`config.mk`:
```
export PLATFORM = ihp-sg13g2
export DESIGN_NAME = countdown_timer
export DESIGN_NICKNAME = d
export VERILOG_FILES = /design/src/rtl/countdown_timer_pkg.sv /design/src/rtl/countdown_timer_digit.sv /design/src/rtl/countdown_timer.sv
export SDC_FILE = /design/constraint.sdc
export NUM_CORES = 1
export LEC_CHECK = 0
export BUFFER_PORTS_ARGS = -buffer_cell sg13g2_buf_2
export CORE_MARGIN = 18
export CORE_UTILIZATION = 36
export DETAILED_ROUTE_END_ITERATION = 10
export GPL_ROUTABILITY_DRIVEN = 0
export PLACE_DENSITY_LB_ADDON = 0.05
export SLEW_MARGIN = 10
export SYNTH_ARGS = -nofsm -noshare
export SYNTH_HDL_FRONTEND = slang
export SYNTH_SLANG_ARGS = --single-unit
```
`constraint.sdc`:
```
create_clock -name clk -period 2.3 [get_ports clk]
set_input_delay 0.46 -clock clk [delete_from_list [all_inputs] [get_ports clk]]
set_output_delay 0.46 -clock clk [all_outputs]
set_load 0.005 [all_outputs]
```
`src/rtl/countdown_timer_pkg.sv`:
```
// Shared constants for the MM:SS BCD countdown timer.
`ifndef COUNTDOWN_TIMER_PKG_SV
`define COUNTDOWN_TIMER_PKG_SV

package countdown_timer_pkg;

   typedef enum logic [1:0] {
      ST_IDLE  = 2'b00,
      ST_RUN   = 2'b01,
      ST_PAUSE = 2'b10,
      ST_ALARM = 2'b11
   } state_t;

   localparam logic [3:0]  TENS_MAX  = 4'd5;
   localparam logic [3:0]  ONES_MAX  = 4'd9;
   localparam logic [3:0]  BCD_ZERO  = 4'd0;
   localparam logic [15:0] TIME_ZERO = 16'h0000;
   localparam logic [15:0] TIME_ONE  = 16'h0001;

   // Clamp a load value to the digit's maximum.
   function automatic logic [3:0] sat_digit(input logic [3:0] val, input logic [3:0] max);
      return (val > max) ? max : val;
   endfunction

endpackage

`endif

```
`src/rtl/countdown_timer_digit.sv`:
```
// Single BCD down-counting digit with load, borrow-in and borrow-out.
module bcd_down_digit
   import countdown_timer_pkg::*;
(
   input  logic       clk,
   input  logic       reset,
   input  logic       load,
   input  logic [3:0] init,
   input  logic       dec,
   input  logic [3:0] max,
   output logic [3:0] digit,
   output logic       bout
);

   // Load wins over a decrement; a decrement from zero wraps to max.
   always_ff @(posedge clk or negedge reset) begin
      if (!reset) begin
         digit <= BCD_ZERO;
      end else if (load) begin
         digit <= sat_digit(init, max);
      end else if (dec) begin
         if (digit == BCD_ZERO) digit <= max;
         else                   digit <= digit - 4'd1;
      end
   end

   // Borrow into the next digit up whenever this one wraps.
   always_comb begin
      bout = dec && (digit == BCD_ZERO);
   end

endmodule

```
`src/rtl/countdown_timer.sv`:
```
// MM:SS BCD countdown timer with pause, expiry pulse and timed alarm.
//
//  state    | meaning
//  ---------+------------------------------------------------------
//  ST_IDLE  | loaded or expired, waiting for start_resume
//  ST_RUN   | counting down one second per tick
//  ST_PAUSE | digits held until start_resume returns with stop low
//  ST_ALARM | reached 00:00, alarm high for ALARM_TICKS ticks
module countdown_timer
   import countdown_timer_pkg::*;
#(
   parameter int ALARM_TICKS  = 10,
   parameter int SEC_TENS_MAX = 5,
   parameter int ONES_MAX_P   = 9
) (
   input  logic       clk,
   input  logic       reset,
   input  logic       tick,
   input  logic       set,
   input  logic       start_resume,
   input  logic       stop,
   input  logic [3:0] init_min_tens,
   input  logic [3:0] init_min_ones,
   input  logic [3:0] init_sec_tens,
   input  logic [3:0] init_sec_ones,
   output logic [3:0] min_tens,
   output logic [3:0] min_ones,
   output logic [3:0] sec_tens,
   output logic [3:0] sec_ones,
   output logic       running,
   output logic       done,
   output logic       alarm
);

   localparam logic [3:0] TENS_LIM   = 4'(SEC_TENS_MAX);
   localparam logic [3:0] ONES_LIM   = 4'(ONES_MAX_P);
   localparam logic [3:0] ALARM_LOAD = 4'(ALARM_TICKS);

   state_t      state_q, state_d;
   logic [3:0]  alarm_cnt_q;
   logic        dec_en;
   logic        so_bout, st_bout, mo_bout, mt_bout;
   logic [15:0] digits;
   logic        at_zero, at_one;

   assign digits  = {min_tens, min_ones, sec_tens, sec_ones};
   assign at_zero = (digits == TIME_ZERO);
   assign at_one  = (digits == TIME_ONE);

   bcd_down_digit u_sec_ones (
      .clk   (clk),
      .reset (reset),
      .load  (set),
      .init  (init_sec_ones),
      .dec   (dec_en),
      .max   (ONES_LIM),
      .digit (sec_ones),
      .bout  (so_bout)
   );

   bcd_down_digit u_sec_tens (
      .clk   (clk),
      .reset (reset),
      .load  (set),
      .init  (init_sec_tens),
      .dec   (so_bout),
      .max   (TENS_LIM),
      .digit (sec_tens),
      .bout  (st_bout)
   );

   bcd_down_digit u_min_ones (
      .clk   (clk),
      .reset (reset),
      .load  (set),
      .init  (init_min_ones),
      .dec   (st_bout),
      .max   (ONES_LIM),
      .digit (min_ones),
      .bout  (mo_bout)
   );

   bcd_down_digit u_min_tens (
      .clk   (clk),
      .reset (reset),
      .load  (set),
      .init  (init_min_tens),
      .dec   (mo_bout),
      .max   (TENS_LIM),
      .digit (min_tens),
      .bout  (mt_bout)
   );

   // State, alarm counter and registered done pulse.
   always_ff @(posedge clk or negedge reset) begin
      if (!reset) begin
         state_q     <= ST_IDLE;
         alarm_cnt_q <= 4'd0;
         done        <= 1'b0;
      end else begin
         state_q <= state_d;
         done    <= (state_q == ST_RUN) && (state_d == ST_ALARM);
         if (set) begin
            alarm_cnt_q <= 4'd0;
         end else if ((state_q == ST_RUN) && (state_d == ST_ALARM)) begin
            alarm_cnt_q <= ALARM_LOAD;
         end else if (state_q == ST_ALARM) begin
            if (stop)                              alarm_cnt_q <= 4'd0;
            else if (tick && alarm_cnt_q != 4'd0) alarm_cnt_q <= alarm_cnt_q - 4'd1;
         end
      end
   end

   // Next state: set > stop > start_resume > tick.
   always_comb begin
      state_d = state_q;
      if (set) begin
         state_d = ST_IDLE;
      end else begin
         unique case (state_q)
            ST_IDLE: begin
               if (!stop && start_resume && !at_zero) state_d = ST_RUN;
            end
            ST_RUN: begin
               if (stop || !start_resume) state_d = ST_PAUSE;
               // A borrow out of the top digit could only mean the count
               // passed zero; treat it as expiry rather than wrapping.
               else if (tick && (at_one || mt_bout)) state_d = ST_ALARM;
            end
            ST_PAUSE: begin
               if (!stop && start_resume) state_d = ST_RUN;
            end
            ST_ALARM: begin
               if (stop) state_d = ST_IDLE;
               else if (tick && alarm_cnt_q <= 4'd1) state_d = ST_IDLE;
            end
            default: state_d = ST_IDLE;
         endcase
      end
   end

   // Status outputs and the decrement enable for the digit chain.
   always_comb begin
      running = (state_q == ST_RUN);
      alarm   = (state_q == ST_ALARM);
      dec_en  = (state_q == ST_RUN) && !set && !stop && start_resume && tick && !at_zero;
   end

endmodule
```
# Yosys cells after proc, flatten, opt, wreduce, memory -nomap -nowiden

Index checks and enable logic that the tools add are counted.

$add $sub $neg: 5
Magnitude comparators: 5
Equality and inequality tests: 5
Mux-type cells: 29
Reductions and logical operators: 35

Operators by type and width:

| kind                  | count |
|---|---|
| $mux W4               | 21 |
| $sub A4 B1 Y4 const B | 5 |
| $eq A16 B1 Y1 const B | 1 |
| $logic_not A16 Y1     | 1 |
| $logic_not A4 Y1      | 4 |
| $logic_and A1 B1 Y1   | 15 |
| $mux W2               | 7 |
| $gt A4 B3 Y1 const B  | 2 |
| $gt A4 B4 Y1 const B  | 2 |
| $pmux W2 S4           | 1 |
| $reduce_bool A2 Y1    | 4 |
| $reduce_bool A4 Y1    | 2 |
| $eq A2 B2 Y1 const B  | 3 |
| $le A4 B1 Y1 const B  | 1 |
| $logic_not A1 Y1      | 4 |
| $reduce_bool A3 Y1    | 1 |
| $eq A2 B1 Y1 const B  | 1 |
| $logic_not A2 Y1      | 1 |
| $logic_or A1 B1 Y1    | 2 |
| $reduce_and A2 Y1     | 1 |

Flip-flop bits (word level): 23
Output and inout bits: 19
Logic and storage cells: 86

# Longest topological paths before layout

Gate-level depths: netlist (run 1).

Depth in word-level cells: 20
Mapped depth: 6

# Modules after synthesis

A second synthesis (run 1) with hierarchy kept.

Cells, all modules: 253
Area total of the unflattened synthesis: 3325.6 µm²

Modules (own cells, without submodules):

| module          | times used | cells each | area each (µm²) | seq. area each (µm²) |
|---|---|---|---|---|
| bcd_down_digit  | 4          | 48         | 611.4           | 196.0 |
| countdown_timer | 1          | 61         | 880.0           | 342.9 |

# Least setup slack after synthesis (run 1)

Ideal clock, no wire load.

Path kind: input to register
From: input stop
To: register u_sec_tens.digit[2]
Setup time: 0.128 ns
Data arrival time: 1.237 ns
Required time: 2.172 ns
Setup slack: 0.935 ns
Stages on the path: 6
Buffers on the path: 1
Cell sequence: nand2b_1 nor4_2 buf_8 nand4_1 xor2_1 o21ai_1

Longest elaborated chain between the ends: 7

Ends and longest elaborated chain:

| item                                | RTL line                    | text |
|---|---|---|
| start: declaration                  | countdown_timer.sv:21       | `input logic stop,` |
| $logic_not A1 Y1                    | countdown_timer.sv:146      | `dec_en = (state_q == ST_RUN) && !set && !stop && start_resume && tick && !at_zero;` |
| $logic_and A1 B1 Y1 (4 in a row)    | countdown_timer.sv:146      |  |
| $logic_and A1 B1 Y1                 | countdown_timer_digit.sv:29 | `bout = dec && (digit == BCD_ZERO);` |
| $reduce_bool A2 Y1 (no source line) | -                           |  |
| end signal: assignment              | countdown_timer_digit.sv:20 | `digit <= sat_digit(init, max);` |
| end signal: assignment              | countdown_timer_digit.sv:22 | `if (digit == BCD_ZERO) digit <= max;` |
| end signal: assignment              | countdown_timer_digit.sv:23 | `else digit <= digit - 4'd1;` |
| end: declaration                    | countdown_timer_digit.sv:11 | `output logic [3:0] digit,` |

Every way passes these cells.
A chain may end at the register's enable or synchronous reset.

# Final worst setup path (run 1)

From: input stop
To: register u_min_ones.digit[1]

Longest elaborated chain between the ends: 8

Ends and longest elaborated chain:

| item                                | RTL line |
|---|---|
| $logic_not A1 Y1                    | countdown_timer.sv:146 |
| $logic_and A1 B1 Y1 (4 in a row)    | countdown_timer.sv:146 |
| $logic_and A1 B1 Y1 (2 in a row)    | countdown_timer_digit.sv:29 |
| $reduce_bool A2 Y1 (no source line) | - |
| end signal: assignment              | countdown_timer_digit.sv:20 |
| end signal: assignment              | countdown_timer_digit.sv:22 |
| end signal: assignment              | countdown_timer_digit.sv:23 |
| end: declaration                    | countdown_timer_digit.sv:11 |

Every way passes these cells.

==> results of run 1 <==
-- worst min path at each step --
stage | from | endpoint | slack (ps) | cells past startpoint
detailed placement | u_min_tens.digit[3]$_DFFE_PN0P_ | u_min_tens.digit[3]$_DFFE_PN0P_ | 290 | 2
global placement | u_min_tens.digit[3]$_DFFE_PN0P_ | u_min_tens.digit[3]$_DFFE_PN0P_ | 290 | 2
global route | u_min_tens.digit[3]$_DFFE_PN0P_ | u_min_tens.digit[3]$_DFFE_PN0P_ | 330 | 2
floorplan | u_min_tens.digit[3]$_DFFE_PN0P_ | u_min_tens.digit[3]$_DFFE_PN0P_ | 280 | 2
finish | u_min_tens.digit[3]$_DFFE_PN0P_ | u_min_tens.digit[3]$_DFFE_PN0P_ | 310 | 2
CTS | u_min_tens.digit[3]$_DFFE_PN0P_ | u_min_tens.digit[3]$_DFFE_PN0P_ | 300 | 2
-- logic make-up (layout without fill, tap and decap cells) --
| logic type | Yosys count | count (layout) | share of synthesized area [%] |
|---|---|---|---|
| buffers and inverters | 16 | 66 | 4.170 |
| and+or+nand+nor | 95 | 95 | 35.51 |
| DFF | 23 | 23 | 41.77 |
| xor gates and xnor gates | 3 | 3 | 1.614 |
| muxes | 6 | 6 | 4.035 |
| AOI/OAI and AO/OA | 35 | 35 | 12.90 |
-- layer usage --
metal / GRT usage [%] / part of all wire (%) / vias to the layer above
Metal1: - / - / 764
Metal2: 13.30 / 53 / 666
Metal3: 8.900 / 46 / 12
Metal4: 0 / 0.84 / 0
Metal5: 0 / 0 / -
-- through the flow --
| stage | power (W) | cell area, um2 | setup slack, ps |
|---|---|---|---|
| 6_report | 0.0008505 | 3152 | 745.4 |
| 5_1_grt | 0.0008885 | 3152 | 674.8 |
| 4_1_cts | 0.0008595 | 3152 | 753.8 |
| 3_5_place_dp | 0.0006845 | 3074 | 535.9 |
| 3_3_place_gp | 0.0006814 | 3074 | 581.7 |
| 2_1_floorplan | 0.0006295 | 2698 | 935.1 |
-- synthesized netlist by cell type, drive strengths merged, types with 4 or more instances --
master	instances
nand2b	6
nor2b	7
mux2	6
nand3	8
a22oi	6
nor4	12
a21oi	10
dfrbpq	23
and2	7
nor2	18
inv	11
or4	4
nand2	9
o21ai	14
buf	5
nand3b	5
a21o	4
nand4	9
-- worst max-delay path: stages --
cell and delay [ps]:
buf_2 80, nand2b_1 140, nor4_2 270, buf_1 210, and3_1 190, mux2_1 180, mux2_1 110
-- state kept, by name, summed over array words and instances, names as in the netlist --
signal,flops
alarm_cnt_q,4
u_min_ones.digit,4
u_min_tens.digit,4
u_sec_ones.digit,4
u_sec_tens.digit,4
state_q,2
done,1
-- where the power goes --
part / internal (W) / switching [W]
clock: 0.0000816 / 0.0000924
sequential: 0.000558 / 0.0000222
combinational: 0.0000485 / 0.0000480
-- cell type report --
| type | count | area (um2) |
|---|---|---|
| Fill cell | 482 | 3993 |
| Multi-Input combinational cell | 139 | 1459 |
| Sequential cell | 23 | 1127 |
| Timing Repair Buffer | 49 | 428.2 |
| Clock buffer | 5 | 72.58 |
| Inverter | 11 | 59.88 |
| Clock inverter | 1 | 5.443 |
==> results.txt, run 1 <==
Status: complete, no violations
Sequential fraction of the synthesis area: 41.77%
RSZ-0062 raised after global routing: no
Worst path arrival time: 1640 ps
IO Pins: 41
Placed insts: 222
Worst-path clk slew: 50 ps
Antenna fix cells: 0
Die Area: 0.01502 mm2
Top cells by area, synth: dfrbpq_1 (42%), o21ai_1 (4.7%), nor2_1 (4.6%), mux2_1 (4.0%), nand4_1 (3.6%)
Initial Util: 37.76%
Metal3 WL: 2661 um
Antenna violations before repair: 0
Slew margin rel.: 88.49%
Ys Warns: 1
Total wire length: 5813 um
DR iter-0 viols: 83
CP max FO: 8
Reg2Reg Depth: 6
Worst hold-check path type: register to register
FF-to-FF End: u_min_ones.digit[1]$_DFFE_PN0P_
Pwr/cell area: 269.8 mW/mm2
Final setup viols: 0
Most common cell after layout, fill and taps aside: buf_2
Max-cap violations: 0
Max-fanout violation count: 0
H-tree depth: 2
Clk sinks: 23
Final ANT Viol Nets: 0
Synth-to-layout area growth: 16.81%
Leakage power total: 254.8 nW
Worst Max-Slew Pin Slew: 288.7 ps
TNS Setup: 0 ps
Crit path time final: 1555 ps
Port Buffer Count: 40
Clock skew: 1.908 ps
Most common flop cell mapped by yosys: dfrbpq_1
Synth Instances: 178
Finished Layout Cells: 228
Gr ovfl total: 0
Top-area cell type share of the netlist area: 41.77%
Number of max-slew violations in the final report: 0
Inserted Clock Buffers: 5
Post-Syn Area: 0.002698 mm2
Largest net degree at the start of global routing: 9
# rows: 22
Via count: 1442
1st-pass router iterations: 4
# resized after CTS: 0
Die Y: 122.6 um
Core Util, Final: 44.11%
Fmax achieved: 643.2 MHz
Post-detail-place hpwl: 4651 um
Gr usage total: 5.416%
Metal2 wire length: 3102 um
FF-to-FF setup slack: 820 ps
WS Path Type: primary input to register
DR WL Metal4: 49 um
Final #Nets: 251
Buffer levels on the longest clock path: 2
Synth area leader: dfrbpq_1
WP data required: 2380 ps
DRC: 0
Commonest cells after routing, fill and taps aside: buf_2 (40), dfrbpq_1 (23), nor2_1 (17)
Critical path startpoint category: primary input
Setup crit start: stop
Crit. End Element: register
Peak supply drop: 0.001145 V
CTS tree: done
Final Hold Fails: 0
Root Buffer: buf_4
Num tapcells: 0
# Post-CTS Setup Buffers: 0
Synth Register Bits: 23
Share of layout cells above drive strength 1: 23.25%
Hold Slack: 313.3 ps
Reg2reg start: state_q[0]$_DFF_PN0_
CTS Hold Bufs: 0
Post-synth cell types: 30
Syn nets: 200
Vias in the first global route: 1556
Skew-Pair Late Insertion Delay: 190 ps
Routed len/inst: 25.50 um
First-pass GRT wire length: 9417 um
Mapped Avg Cell Area: 15.16 um2
Chip width: 122.6 um
Core ar.: 0.007145 mm2
Vias per Instance: 6.325
Tcrit/Tclk final: 67.59%
Crit path to: u_min_ones.digit[1]$_DFFE_PN0P_
Note: power is estimated with default switching activity, not from simulation.
==> run 2: changes to the inputs <==
==> constraint.sdc (replaced) <==
create_clock -name clk -period 1.3 [get_ports clk]
set_input_delay 0.26 -clock clk [delete_from_list [all_inputs] [get_ports clk]]
set_output_delay 0.26 -clock clk [all_outputs]
set_load 0.005 [all_outputs]
==> run 2 against run 1 <==
- clock-buffer cell count is the same
- sequential share of layout area shrank 1.7 points
- via count up 6.3%
- clock power rose by 75%
- design area is 5.1% higher
- sequential power is 76% higher
- flip-flop and latch count stayed put
- worst hold slack worse by 72 ps
- clock skew increased by 2.8 ps
- die area is the same
- core utilization is 2.3 points higher
==> results.txt, run 2 (synthesis results as in run 1) <==
WS Path Type: register to register
Inserted Clock Buffers: 5
Gate power share: 12.7%
Metal4 GRT Util: 0%
Worst hold-check path type: primary input to register
Synth-to-layout area growth: 22.80%
Fmax achieved: 810.9 MHz
Vias per Instance: 6.206
Reg2Reg Depth: 6
Tcrit/Tclk final: 94.86%
H-tree depth: 2
Metal2 wire length: 3340 um
Net load switching power: 0.0002894 W
Power share of the clock group: 20.1%
Die Y: 122.6 um
Metal3 WL: 2802 um
Crit path to: u_min_ones.digit[2]$_DFFE_PN0P_
Most Used Layer, Global Route: Metal2
IO Pins: 41
Crit path time final: 1233 ps
Gr usage total: 5.727%
Max-cap violations: 0
Port Buffer Count: 40
CTS tree: done
DRC: 0
Chip width: 122.6 um
Root Buffer: buf_4
Clock skew: 4.677 ps
Leakage power total: 252.0 nW
Antenna fix cells: 0
# rows: 22
Clk sinks: 23
Pwr/cell area: 457.1 mW/mm2
Internal: 0.001225 W
Commonest cells after routing, fill and taps aside: buf_2 (42), buf_1 (25), dfrbpq_1 (23)
Reg power frac: 67.2%
Peak supply drop: 0.003313 V
Largest net degree at the start of global routing: 9
Reg2reg start: u_sec_tens.digit[1]$_DFFE_PN0P_
Antenna violations before repair: 0
Fin area: 0.003313 mm2
Via count: 1533
Max-fanout violation count: 0
Vias in the first global route: 1585
Initial Util: 37.76%
Share of layout cells above drive strength 1: 23.48%
Number of max-slew violations in the final report: 0
WP data required: 1360 ps
First-pass GRT wire length: 9921 um
Metal2 Usage GRT: 14.16%
Buffer levels on the longest clock path: 2
Final setup viols: 0
Most common cell after layout, fill and taps aside: buf_2
Crit. End Element: register
Core ar.: 0.007145 mm2
Worst hold path stage count: 3
Die Area: 0.01502 mm2
Skew-Pair Late Insertion Delay: 190 ps
DR iter-0 viols: 37
Final ANT Viol Nets: 0
Area after DPL: 0.003201 mm2
1st-pass router iterations: 4
FILL cells: 451
GR Util Metal3: 9.339%
Routed len/inst: 25.10 um
Final #Nets: 270
Worst-path clk slew: 50 ps
FF-to-FF setup slack: 70 ps
Fraction of power spent switching nets: 19.11%
Core Util, Final: 46.37%
DR WL Metal4: 55 um
Worst Max-Slew Pin Slew: 276.5 ps
Final Hold Fails: 0
Critical path startpoint category: register
Post-detail-place hpwl: 4966 um
Gr ovfl total: 0
Num tapcells: 0
Worst path arrival time: 1300 ps
Total wire length: 6199 um
Setup crit start: u_sec_tens.digit[1]$_DFFE_PN0P_
Slew margin rel.: 88.97%
FF-to-FF End: u_min_ones.digit[2]$_DFFE_PN0P_
Status: complete, no violations
CP max FO: 5
## run 2: power groups by stage
stage / clock [W] / combinational (W) / sequential, W
floorplan: 0 / 0.0000843 / 0.00103
global placement: 0 / 0.000188 / 0.00103
detailed placement: 0 / 0.000192 / 0.00103
CTS: 0.000321 / 0.000193 / 0.00102
global route: 0.000348 / 0.000214 / 0.00102
finish: 0.000304 / 0.000192 / 0.00102
## run 2: worst max-delay path: stages (launching register included)
cell      delay [ps]
dfrbpq_1         200
or4_2            310
nor4_1           120
and3_1           190
buf_1            100
nand3b_1          80
nand4_1          110
## run 2: layout make-up
| cell class | count | area (um2) | area share [%] |
|---|---|---|---|
| Timing Repair Buffer | 68 | 577.0 | 17.42 |
| Clock buffer | 5 | 72.58 | 2.191 |
| Inverter | 11 | 59.88 | 1.807 |
| Clock inverter | 1 | 5.443 | 0.1643 |
| Multi-Input combinational cell | 139 | 1471 | 44.41 |
| Sequential cell | 23 | 1127 | 34.01 |
## run 2: worst min-delay path by stage
stage                                                  to                       startpoint
after floorplan           u_min_tens.digit[3]$_DFFE_PN0P_  u_min_tens.digit[3]$_DFFE_PN0P_
after global placement    u_min_tens.digit[3]$_DFFE_PN0P_  u_min_tens.digit[3]$_DFFE_PN0P_
after detailed placement  u_min_tens.digit[3]$_DFFE_PN0P_  u_min_tens.digit[3]$_DFFE_PN0P_
after CTS                 u_min_tens.digit[1]$_DFFE_PN0P_                 init_min_tens[1]
after global routing      u_min_tens.digit[1]$_DFFE_PN0P_                 init_min_tens[1]
final                     u_min_tens.digit[1]$_DFFE_PN0P_                 init_min_tens[1]
## run 2: through the flow
step | setup TNS (ps) | instances | hold slack, ps | power [W] | setup WS, ps
3_5_place_dp | -11.06 | 238 | 294.5 | 0.001221 | -11.06
5_1_grt | -5.589 | 247 | 230.9 | 0.001584 | -5.589
2_1_floorplan | 0 | 178 | 278.3 | 0.001114 | 122.2
6_report | 0 | 247 | 241.7 | 0.001514 | 66.83
3_3_place_gp | 0 | 238 | 292.7 | 0.001216 | 20.04
4_1_cts | 0 | 244 | 229.8 | 0.001531 | 26.54
## run 2: metal layers
layer	vias to the layer above	share of wire, %
Metal1	807	-
Metal4	0	0.89
Metal2	708	54
Metal3	18	45
Metal5	-	0
## run 2: timing repair
action                                  in CTS  in global routing
endpoints found under the setup margin       0                  6
setup buffers                                0                  3
hold buffers                                 0                  0
gates resized for setup                      0                  2
==> run 3: changes to the inputs <==
==> constraint.sdc (replaced) <==
create_clock -name clk -period 1.2 [get_ports clk]
set_input_delay 0.18 -clock clk [delete_from_list [all_inputs] [get_ports clk]]
set_output_delay 0.18 -clock clk [all_outputs]
set_load 0.005 [all_outputs]
==> run 3 against run 2 <==
- final cell count grew 8.1%
- critical path depth is the same
- total power is 8.8% higher
- critical endpoint unchanged
- largest power group unchanged
==> results.txt, run 3 (synthesis results as in run 1) <==
CTS Hold Bufs: 0
Die Area: 0.01502 mm2
Inserted Clock Buffers: 5
Crit path top cell by count: nand4_1
DRC: 0
Buffer levels on the longest clock path: 2
Gr ovfl total: 0
Root Buffer: buf_4
Finished Layout Cells: 267
Synth-to-layout area growth: 29.46%
Critical path startpoint category: register
Slew margin rel.: 90.50%
DR iter-0 viols: 44
Antenna violations before repair: 0
Commonest cells after routing, fill and taps aside: buf_2 (45), buf_1 (41), dfrbpq_1 (23)
Leakage power total: 237.6 nW
Status: complete, no violations
Peak supply drop: 0.004105 V
Number of max-slew violations in the final report: 0
Final setup viols: 0
Pre-CTS setup slack: -5.313 ps
Routed len/inst: 23.32 um
Fin area: 0.003493 mm2
FILL cells: 457
CP max FO: 5
Total wire length: 6227 um
CP Cell Sequence: or4_2, nor4_2, and3_1, buf_2, nand4_1, nand4_1
Placed insts: 251
Core ar.: 0.007145 mm2
WP data required: 1270 ps
Initial Util: 37.76%
Post-detail-place hpwl: 5069 um
Skew-Pair Late Insertion Delay: 190 ps
Port Buffer Count: 40
Tot Pwr: 0.001648 W
Max-cap violations: 0
Tcrit/Tclk final: 97.67%
First-pass GRT wire length: 10070 um
IO Pins: 41
Core Util, Final: 48.88%
Final WS setup: 28.01 ps
RSZ-0062 raised after global routing: yes
Die Y: 122.6 um
Pwr/cell area: 471.8 mW/mm2
CTS tree: done
Via count: 1552
Max-fanout violation count: 0
H-tree depth: 2
Worst Max-Slew Pin Slew: 238.2 ps
CP max stage cell: or4_2
Gr usage total: 5.800%
Largest net degree at the start of global routing: 9
Final ANT Viol Nets: 0
Num tapcells: 0
Clk sinks: 23
WS Path Type: register to register
Vias in the first global route: 1647
Worst-path clk slew: 50 ps
Clock skew: 3.435 ps
Buf/Inv on CP: 1
Final Hold Fails: 0
Worst hold-check path type: primary input to register
Crit path time final: 1172 ps
Vias per Instance: 5.813
# rows: 22
Final #Nets: 290
Most common cell after layout, fill and taps aside: buf_2
Crit. End Element: register
Max incr delay on CP: 310 ps
Share of layout cells above drive strength 1: 24.34%
Crit path max-delay family: simple AND/OR/NAND/NOR gates
Antenna fix cells: 0
Chip width: 122.6 um
Worst path arrival time: 1250 ps
Area after DPL: 0.003299 mm2
1st-pass router iterations: 4
Fmax achieved: 853.2 MHz
==> run 3: where the power goes <==
part / switching [W] / internal [W]
Combinational: 0.000121 / 0.000111
Clock: 0.000167 / 0.000156
Sequential: 0.0000234 / 0.00107
==> run 3: cell type report <==
| type | count | area (um2) | share of cell area (%) |
|---|---|---|---|
| Multi-Input combinational cell | 139 | 1493 | 42.75 |
| Sequential cell | 23 | 1127 | 32.26 |
| Timing Repair Buffer | 88 | 734.8 | 21.04 |
| Clock buffer | 5 | 72.58 | 2.078 |
| Inverter | 11 | 59.88 | 1.714 |
| Clock inverter | 1 | 5.443 | 0.1558 |
==> run 3: path summary, 6_finish.rpt <==
kind | startpoint | to | slack [ps] | depth (start not counted)
max reg2reg | u_sec_tens.digit[0]$_DFFE_PN0P_ | u_min_ones.digit[2]$_DFFE_PN0P_ | 30 | 6
min in group asynchronous | reset | u_min_ones.digit[3]$_DFFE_PN0P_ | 240 | 1
min | init_sec_tens[1] | u_sec_tens.digit[1]$_DFFE_PN0P_ | 170 | 3
max | u_sec_tens.digit[0]$_DFFE_PN0P_ | u_min_ones.digit[2]$_DFFE_PN0P_ | 30 | 6
max in group asynchronous | reset | alarm_cnt_q[1]$_DFFE_PN0P_ | 650 | 2
min reg2reg | u_min_tens.digit[3]$_DFFE_PN0P_ | u_min_tens.digit[3]$_DFFE_PN0P_ | 300 | 2
==> run 3: worst min-delay path, cell delays in order <==
cell and delay, ps:
buf_2 60, nand2_1 30, a22oi_1 50
==> run 3: timing repair <==
action | CTS | global route
pin swaps | 2 | 13
gates cloned | 0 | 0
resized for setup | 0 | 9
hold endpoints to repair | 0 | 0
setup buffers | 1 | 9
endpoints found under the setup margin | 2 | 18
==> run 3: metrics by stage <==
stage	hold slack [ps]	setup TNS (ps)
after floorplan	277.0	0
after detailed placement	291.4	-10.78
after global routing	162.2	-176.6
final	169.5	0
after global placement	287.0	0
after CTS	160.5	0
==> run 3: per-layer routing <==
| layer | track usage, % | up-vias | wire length [um] |
|---|---|---|---|
| Metal4 | 0 | 0 | 91 |
| Metal3 | 9.593 | 15 | 2833 |
| Metal1 | - | 848 | - |
| Metal2 | 14.16 | 689 | 3302 |
| Metal5 | 0 | - | 0 |
